**src/rtl/buffer_reader.sv**
```systemverilog
// Pops len words from a registered-read buffer and streams them out as valid/ready.
// Latency: first m_valid two cycles after the first buf_rd_en; one word per cycle sustained.
// Backpressure: a 2-entry skid absorbs the read latency; reads are issued only when a skid slot is guaranteed.
module buffer_reader #(
    parameter int DWIDTH  = 16,
    parameter int MAX_LEN = 256,
    parameter int LEN_W   = $clog2(MAX_LEN + 1)
) (
    input  logic              clk,
    input  logic              rstn,
    input  logic              start,
    input  logic [LEN_W-1:0]  len,
    output logic              busy,
    output logic              done,
    output logic              buf_rd_en,
    input  logic [DWIDTH-1:0] buf_dout,
    input  logic              buf_empty,
    output logic              m_valid,
    output logic [DWIDTH-1:0] m_data,
    output logic              m_last,
    input  logic              m_ready
);

    typedef enum logic [1:0] {IDLE, RUN, FIN} state_t;

    state_t            state, state_nxt;
    logic [LEN_W-1:0]  len_q, issued_cnt, sent_cnt;
    logic              inflight;
    logic [1:0]        occ;
    logic [1:0]        tgt;
    logic [DWIDTH-1:0] d0, d1;
    logic              l0, l1;
    logic              pop, push, issue, accept, cap_last;

    assign pop     = m_valid & m_ready;
    assign push    = inflight;
    assign issue   = buf_rd_en & ~buf_empty;
    assign accept  = (state == IDLE) & start;
    assign m_valid = (occ != 2'd0);
    assign m_data  = d0;
    assign m_last  = m_valid & l0;
    assign tgt     = occ - {1'b0, pop};

    // issued_cnt already counts the word being captured, so it is the last one when it equals len_q
    assign cap_last = (issued_cnt == len_q);

    // Slot check: entries held plus the word in flight, minus the one leaving this cycle, must stay below 2
    assign buf_rd_en = (state == RUN) && (issued_cnt < len_q) &&
                       (({1'b0, occ} + {2'b0, inflight}) < (3'd2 + {2'b0, pop}));

    always_ff @(posedge clk or negedge rstn) begin
        if (!rstn) begin
            state <= IDLE;
        end else begin
            state <= state_nxt;
        end
    end

    always_comb begin
        state_nxt = state;
        busy      = 1'b0;
        done      = 1'b0;
        case (state)
            IDLE: begin
                if (start) state_nxt = (len == '0) ? FIN : RUN;
            end
            RUN: begin
                busy = 1'b1;
                if (pop && m_last) state_nxt = FIN;
            end
            FIN: begin
                done      = 1'b1;
                state_nxt = IDLE;
            end
            default: state_nxt = IDLE;
        endcase
    end

    always_ff @(posedge clk or negedge rstn) begin
        if (!rstn) begin
            len_q      <= '0;
            issued_cnt <= '0;
            sent_cnt   <= '0;
            inflight   <= 1'b0;
        end else begin
            inflight <= issue;
            if (accept) begin
                len_q      <= len;
                issued_cnt <= '0;
                sent_cnt   <= '0;
            end else begin
                if (issue) issued_cnt <= issued_cnt + LEN_W'(1);
                if (pop)   sent_cnt   <= sent_cnt + LEN_W'(1);
            end
        end
    end

    // Skid: entry 0 is the head; a pop shifts entry 1 forward, a push lands in the first free slot after the pop
    always_ff @(posedge clk or negedge rstn) begin
        if (!rstn) begin
            occ <= 2'd0;
            d0  <= '0;
            d1  <= '0;
            l0  <= 1'b0;
            l1  <= 1'b0;
        end else begin
            occ <= occ + {1'b0, push} - {1'b0, pop};
            if (pop && occ == 2'd2) begin
                d0 <= d1;
                l0 <= l1;
            end
            if (push) begin
                if (tgt == 2'd0) begin
                    d0 <= buf_dout;
                    l0 <= cap_last;
                end else begin
                    d1 <= buf_dout;
                    l1 <= cap_last;
                end
            end
        end
    end

endmodule

```
**config.mk**
```make
export PLATFORM = ihp-sg13g2
export DESIGN_NAME = buffer_reader
export DESIGN_NICKNAME = d
export VERILOG_FILES = /design/src/rtl/buffer_reader.sv
export SDC_FILE = /design/constraint.sdc
export NUM_CORES = 1
export LEC_CHECK = 0
export BUFFER_PORTS_ARGS = -buffer_cell sg13g2_buf_2
export CORE_UTILIZATION = 50
export CTS_BUF_LIST = sg13g2_buf_16
export CTS_CLUSTER_DIAMETER = 200
export DETAILED_ROUTE_END_ITERATION = 10
export PLACE_DENSITY = 0.74
export SKIP_LAST_GASP = 1
export SYNTH_ARGS = -nofsm -noshare
export SYNTH_HDL_FRONTEND = slang
export SYNTH_SLANG_ARGS = --single-unit
```
**constraint.sdc**
```tcl
create_clock -name clk -period 1.7 [get_ports clk]
set_clock_uncertainty 0.15 [all_clocks]
set_input_delay 0.085 -clock clk [delete_from_list [all_inputs] [get_ports clk]]
set_output_delay 0.085 -clock clk [all_outputs]
set_load 0.02 [all_outputs]
```
==> results of run 1 <==
==> cell families (layout without fill, tap and decap cells) <==
kind of cell | after synthesis | after routing | synth area share, %
AND/OR/NAND/NOR | 96 | 96 | 17.39
flip-flops | 57 | 57 | 57.80
AO/OA/AOI/OAI | 39 | 39 | 8.699
multiplexers | 28 | 28 | 10.52
buffers and inverters | 24 | 142 | 4.094
XOR/XNOR | 5 | 5 | 1.502
==> per-stage QoR <==
step | util, % | cell area, um^2 | setup slack, ns
6_report | 71.55 | 6621 | 0.1090
2_1_floorplan | - | 4832 | 0.3899
5_1_grt | 71.55 | 6621 | 0.04365
4_1_cts | 71.43 | 6610 | 0.04468
3_3_place_gp | 57.90 | 5358 | 0.2032
3_5_place_dp | 57.90 | 5358 | 0.1496
==> routing by layer <==
layer	wire length (um)	vias to the layer above
Metal1	-	1153
Metal2	5348	1003
Metal3	3727	12
Metal4	19	0
Metal5	0	-
==> cells in the final DEF, fill, tap and decap left out, drive strengths merged <==
cell type,instances
or3,1
and3,1
o21ai,6
and2,5
dfrbpq,57
mux2,28
inv,19
a221oi,3
xnor2,3
nand3b,1
a21oi,7
a22oi,18
and4,2
nand2b,12
a21o,5
or2,1
nor2,9
nand3,9
nand2,36
buf,96
nor3,3
xor2,2
nor2b,8
dlygate4sd3,27
nand4,5
nor4,3
==> final cells by class <==
type                            instances  share of cell area [%]
Sequential cell                        57                   42.18
Multi-Input combinational cell        168                   27.82
Timing Repair Buffer                  106                   16.80
Clock buffer                           17                   11.65
Inverter                               12                  0.9866
Clock inverter                          7                  0.5755
==> sequential cells by signal (all words and copies together) (netlist names) <==
register / flops
inflight: 1
l1: 1
l0: 1
len_q: 9
occ: 2
m_data: 16
d1: 16
state: 2
issued_cnt: 9
==> worst max-delay path, stage by stage (launching register included) <==
cell and delay [ns]:
dfrbpq_1 0.18, nor2b_1 0.10, o21ai_1 0.13, buf_2 0.16, buf_2 0.16, nand3_1 0.09, a221oi_1 0.17, buf_2 0.16
==> timing repair <==
action	CTS	global route
endpoints found under the hold margin	45	0
setup buffers	0	1
endpoints found under the setup margin	1	4
hold buffers	27	0
gates cloned	0	0
pin swaps	0	1
resized for setup	1	1
==> where the power goes <==
part           internal [W]  total, W  switching, W
sequential          0.00260   0.00283      0.000229
clock               0.00145   0.00196      0.000513
combinational      0.000663   0.00134      0.000681
==> worst max path at each step <==
stage | startpoint | endpoint | slack (ns) | depth (start not counted)
after floorplan | issued_cnt[5]$_DFFE_PN0P_ | issued_cnt[3]$_DFFE_PN0P_ | 0.39 | 7
after global placement | issued_cnt[5]$_DFFE_PN0P_ | issued_cnt[4]$_DFFE_PN0P_ | 0.20 | 7
after detailed placement | issued_cnt[5]$_DFFE_PN0P_ | issued_cnt[7]$_DFFE_PN0P_ | 0.15 | 7
after CTS | occ[0]$_DFF_PN0_ | buf_rd_en | 0.04 | 7
after global routing | occ[0]$_DFF_PN0_ | buf_rd_en | 0.04 | 7
final | occ[0]$_DFF_PN0_ | buf_rd_en | 0.11 | 7
==> impl_results.md, run 1 <==
* Vias in the first global route at 2251
* Total track usage at roughly 7.4%
* R2r endpoint: issued_cnt[6]$_DFFE_PN0P_
* Routed Antenna Nets at 0
* Post-synth top area cell: dfrbpq_1
* Die Ht at 133.3 um
* Min-delay src: start
* Final std cells w/o fill at 367
* Clock Tree Root: buf_16
* Pins Over Slew Limit at 0
* Critical path peak fanout at 7
* Initial DRT Pass Iterations at 4
* Final hold violation count at 0
* WL per Instance at 24.78 um
* Arrival time at the worst endpoint at roughly 1.4 ns
* Reg2reg path depth at 8
* Synth Register Bits at 57
* RSZ-0062 raised after global routing: no
* Storage cell area at 0.002792 mm^2
* Global-route wire length before repair at 14450 um
* TritonCTS Buffers at 17
* Setup_tns at 0 ns
* FF-to-FF Start: issued_cnt[5]$_DFFE_PN0P_
* Metal3 usage at 10.85%
* Die Width at about 130 um
* Top-area cell type share of the netlist area at 57.80%
* Tmin final at ~1.6 ns
* Well Taps at 0
* Final HPWL DP at 6465 um
* Failing checks: fanout limit
* Clk buf depth at 2
* PD cells at 927.2 mW/mm^2
* Leak Pwr at 229.0 nW
* Synthesized net count at 279
* Pin count of the biggest net entering global routing at 17
* Worst hold stages at 4
* Diode count at 0
* I/O Buffers at 50
* Synthesized cell area at slightly below 0.005 mm^2
* Tot Pwr at just over 0.006 W
* GPL Wtd Cong at 0.4931
* Cell variety after synth at 30
* Multi-input logic area at 0.001842 mm^2
* Critical Path RT at 1.46 ns
* Remaining Overflow, GRT at 0
* Average size of a mapped cell at slightly below 20 um^2
* Crit end category: primary output
* Initial Utilization at 52.22%
* Metal2 GRT Util at 19.70%
* Nets@finish at 392
* Syn Inst Count at roughly 250
* Fillers at roughly 380
* DP Cell Count at 315
* Most frequent cells after synthesis: dfrbpq_1, nand2_1, mux2_1
* IO Pins at 51
* Hold slack at 0.007090 ns
* DR vias/cell at 5.907
* Status: finished with violations
* Fmax at 628.5 MHz
* Ys flop type: dfrbpq_1
* CP Launch Type: flip-flop
* Final setup fails at 0
* Antenna violations before repair at 0
* Slew headroom at between 80% and 90%
* Most common cell in the netlist: dfrbpq_1
* Peak VDD IR at 8.550 mV
* CTS tree: done
* Clock Latency Late Sink at ~0.22 ns
* Sequential fraction of the synthesis area at about 58%
* Final wirelength at 9094 um
* Initial drt markers at 112
* Fin crit share at 93.59%
* Synth area leaders: dfrbpq_1, mux2_1, nand2_1, a22oi_1, nand2b_1
* Max-fanout violation count at 1
* Min-delay worst type: in -> reg
* Clock transition at path regs at about 0.020 ns
* GR peak layer: Metal2
* Clock Sinks at 57
* Reg2reg setup slack at ~0.17 ns
* Worst-Margin Slew at 0.4323 ns
* Hold Crit Endpoint: state[1]$_DFFE_PN0P_
* Row count at 25
* Core area at between 0.009 and 0.01 mm^2
* GR Util Metal4 at 0%
* Synth Warn # at 1
* Area Growth Syn to Fin at 37.03%
* Vias at ~2200
* Die area at about 0.018 mm^2
* H-tree depth at 4
* DRC at 0
* Crit Path Category: reg -> out
* Share of cells above drive strength 1 at 19.89%
* Max Cap Viol at 0
(Power assumes the default switching activity.)
==> run 2: changes to the inputs <==
--- a/config.mk
+++ b/config.mk
@@ -10,7 +10,8 @@
 export CTS_BUF_LIST = sg13g2_buf_16
 export CTS_CLUSTER_DIAMETER = 200
 export DETAILED_ROUTE_END_ITERATION = 10
-export PLACE_DENSITY = 0.74
+export PLACE_DENSITY = 0.77
+export REMOVE_ABC_BUFFERS = 1
 export SKIP_LAST_GASP = 1
 export SYNTH_ARGS = -nofsm -noshare
 export SYNTH_HDL_FRONTEND = slang
==> constraint.sdc (replaced) <==
create_clock -name clk -period 1.4 [get_ports clk]
set_clock_uncertainty 0.15 [all_clocks]
set_input_delay 0.07 -clock clk [delete_from_list [all_inputs] [get_ports clk]]
set_output_delay 0.07 -clock clk [all_outputs]
set_load 0.02 [all_outputs]
==> run 2 against run 1 <==
  * The flow finishes with violations (fanout limit, setup timing)
  * Sequential share of layout area fell by 1.1 points
  * Final cell count up 4.4%
  * Sequential power increased by 21%
  * Routed wire length grew 5.9%
  * Hold slack worse by 0.0056 ns
  * Critical path depth did not move
  * First-iteration DRC count is 72% higher
  * Clock power grew 21%
  * Core utilization is 2.1 points higher
  * Count of clock-buffer cells in the layout is the same
==> impl_results.md, run 2 (synthesized netlist as in run 1, its figures left out) <==
* Core area at 0.009253 mm^2 (unchanged)
* Diode count at 0 (unchanged)
* WL per Instance at 25.15 um (+1.5%)
* Remaining Overflow, GRT at 0 (unchanged)
* Reg2reg setup slack at -0.02 ns (-0.19 ns)
* Clock Tree Root: buf_16
* Dpl ws at -0.01087 ns (-0.1604 ns)
* Fin crit share at 101.1%
* Crit end category: flip-flop
* Buf/Inv on CP at 1 (-2)
* Antenna violations before repair at 0 (unchanged)
* Worst hold stages at 4 (unchanged)
* Setup ws final at -0.01524 ns (-0.1243 ns)
* Final wirelength at 9634 um (+5.9%)
* TritonCTS Buffers at 17 (unchanged)
* Crit path cell chain: nand2b_1 > nand2b_1 > nand4_1 > a221oi_1 > buf_8 > nand4_1 > mux2_1
* Max-fanout violation count at 1 (unchanged)
* Tmin final at 1.415 ns
* Global-route wire length before repair at 15320 um (+6.0%)
* Total track usage at 7.778% (+0.41 points)
* Min-delay src: start
* Min-delay worst type: in -> reg
* Peak VDD IR at 5.171 mV (-40%)
* Clock Latency Late Sink at 0.21 ns (about the same)
* Initial drt markers at 193 (+72%)
* GPL Wtd Cong at 0.4667 (-5.4%)
* Crit Path Category: reg -> reg
* Critical Path RT at 1.34 ns (-0.12 ns)
* Cell class contributing the biggest share of worst-path delay: simple AND/OR/NAND/NOR gates
* R2r endpoint: issued_cnt[3]$_DFFE_PN0P_
* DR vias/cell at 6.031 (+2.1%)
* I/O Buffers at 50 (unchanged)
* Share of cells above drive strength 1 at 22.45% (+2.6 points)
* Crit-path max cell delay at 0.22 ns (+0.04 ns)
* FF-to-FF Start: len_q[5]$_DFFE_PN0P_
* Area Growth Syn to Fin at 41.08%
* Die area at 0.01777 mm^2 (unchanged)
* Fillers at 370 (-2.1%)
* Final hold violation count at 0 (unchanged)
* Routed Antenna Nets at 0 (unchanged)
* Slew headroom at 91.09% (+8.3 points)
* Reg2reg path depth at 7 (-1)
* Failing checks: fanout limit, setup timing
* Most frequent cells in the layout: buf_2, dfrbpq_1, nand2_1, buf_1, mux2_1
* Fmax at 706.6 MHz
* Pins Over Slew Limit at 0 (unchanged)
* Vias in the first global route at 2338 (+3.9%)
* Leak Pwr at 222.3 nW (-2.9%)
* Pin count of the biggest net entering global routing at 17 (unchanged)
* RSZ-0062 raised after global routing: yes
* PD cells at 1115 mW/mm^2 (+20%)
* Max Cap Viol at 0 (unchanged)
* Die Width at 133.3 um (unchanged)
* Die Ht at 133.3 um (unchanged)
* Vias at 2310 (+6.5%)
* Clock transition at path regs at 0.02 ns (about the same)
* Critical path peak fanout at 8 (+1)
* Initial DRT Pass Iterations at 4 (unchanged)
* CP Launch Type: flip-flop
* Clk buf depth at 2 (unchanged)
* Row count at 25 (unchanged)
* Well Taps at 0 (unchanged)
* Initial Utilization at 52.22% (unchanged)
* Hold Crit Endpoint: state[1]$_DFFE_PN0P_
* Final HPWL DP at 6804 um (+5.2%)
* Nets@finish at 408 (+4.1%)
* H-tree depth at 4 (unchanged)
* CTS tree: done
* DRC at 0 (unchanged)
* Critical path depth in cells at 7 (unchanged)
* Arrival time at the worst endpoint at 1.35 ns (about the same)
* Max stage delay cell, worst path: a221oi_1
* Most common cell after layout, fill and taps aside: buf_2
* Final setup fails at 3 (+3)
* Worst-Margin Slew at 0.2234 ns (-0.2089 ns)
* Status: finished with violations
* Setup_tns at -0.01821 ns (-0.01821 ns)
* IO Pins at 51 (unchanged)
* Clock Sinks at 57 (unchanged)
## run 2: cell types whose count changed in the layout (fill, tap and decap cells not counted)
| cell | delta |
|---|---|
| a21oi_1 | -2 |
| a21oi_2 | +2 |
| buf_1 | +11 |
| buf_2 | +2 |
| buf_8 | +3 |
| dfrbpq_1 | -3 |
| dfrbpq_2 | +3 |
| nor2_1 | -1 |
| nor2_2 | +1 |
| nor2b_1 | -2 |
| nor2b_2 | +2 |
## run 2: power breakdown
part	switching, W	internal, W
registers	0.000253	0.00317
logic	0.000891	0.000908
clock network	0.000621	0.00176
total	0.00176	0.00583
## run 2: worst max-delay path by stage
stage | startpoint | to | slack (ns)
after detailed placement | len_q[4]$_DFFE_PN0P_ | issued_cnt[3]$_DFFE_PN0P_ | -0.01
after floorplan | occ[0]$_DFF_PN0_ | issued_cnt[3]$_DFFE_PN0P_ | -0.93
after global routing | occ[0]$_DFF_PN0_ | issued_cnt[3]$_DFFE_PN0P_ | -0.10
after CTS | occ[0]$_DFF_PN0_ | issued_cnt[3]$_DFFE_PN0P_ | -0.01
after global placement | issued_cnt[8]$_DFFE_PN0P_ | issued_cnt[3]$_DFFE_PN0P_ | 0.02
final | len_q[5]$_DFFE_PN0P_ | issued_cnt[3]$_DFFE_PN0P_ | -0.02
## run 2: stage by stage
stage | total power [W] | utilization (%) | hold slack, ns | cells | cell area, um^2
final | 0.007600 | 73.67 | 0.001530 | 383 | 6817
after floorplan | 0.004416 | - | 0.01701 | 237 | 4699
after detailed placement | 0.005126 | 59.53 | 0.1184 | 328 | 5509
after global placement | 0.005066 | 59.53 | 0.1139 | 328 | 5509
after CTS | 0.007617 | 73.45 | 0.004268 | 382 | 6797
after global routing | 0.007914 | 73.67 | 0.01683 | 383 | 6817
## run 2: layout make-up
cell class	count	area (um^2)	share of cell area (%)
timing repair buffer	122	1281	18.79
multi-input combinational	168	1863	27.34
inverter	12	65.32	0.9582
clock buffer	17	771.1	11.31
clock inverter	7	38.10	0.5590
sequential	57	2798	41.04
## run 2: routing by layer
metal	vias up	routed length (um)	global-route usage (%)
Metal5	-	17	0
Metal4	2	232	0
Metal3	52	3706	10.55
Metal2	1066	5679	22.01
Metal1	1190	-	-
## run 2: worst reg2reg max path, stage by stage, from the launching register on
cell and delay [ns]:
dfrbpq_1 0.19, nand2b_1 0.11, nand2b_1 0.06, nand4_1 0.15, a221oi_1 0.22, buf_8 0.14
nand4_1 0.13, mux2_1 0.16
## run 2: repair_timing
action / 4_1_cts / 5_1_grt
hold buffers: 27 / 0
setup buffers: 3 / 1
hold endpoints to repair: 44 / 0
resized for setup: 5 / 4
pin swaps: 7 / 4
setup endpoints to repair: 4 / 11
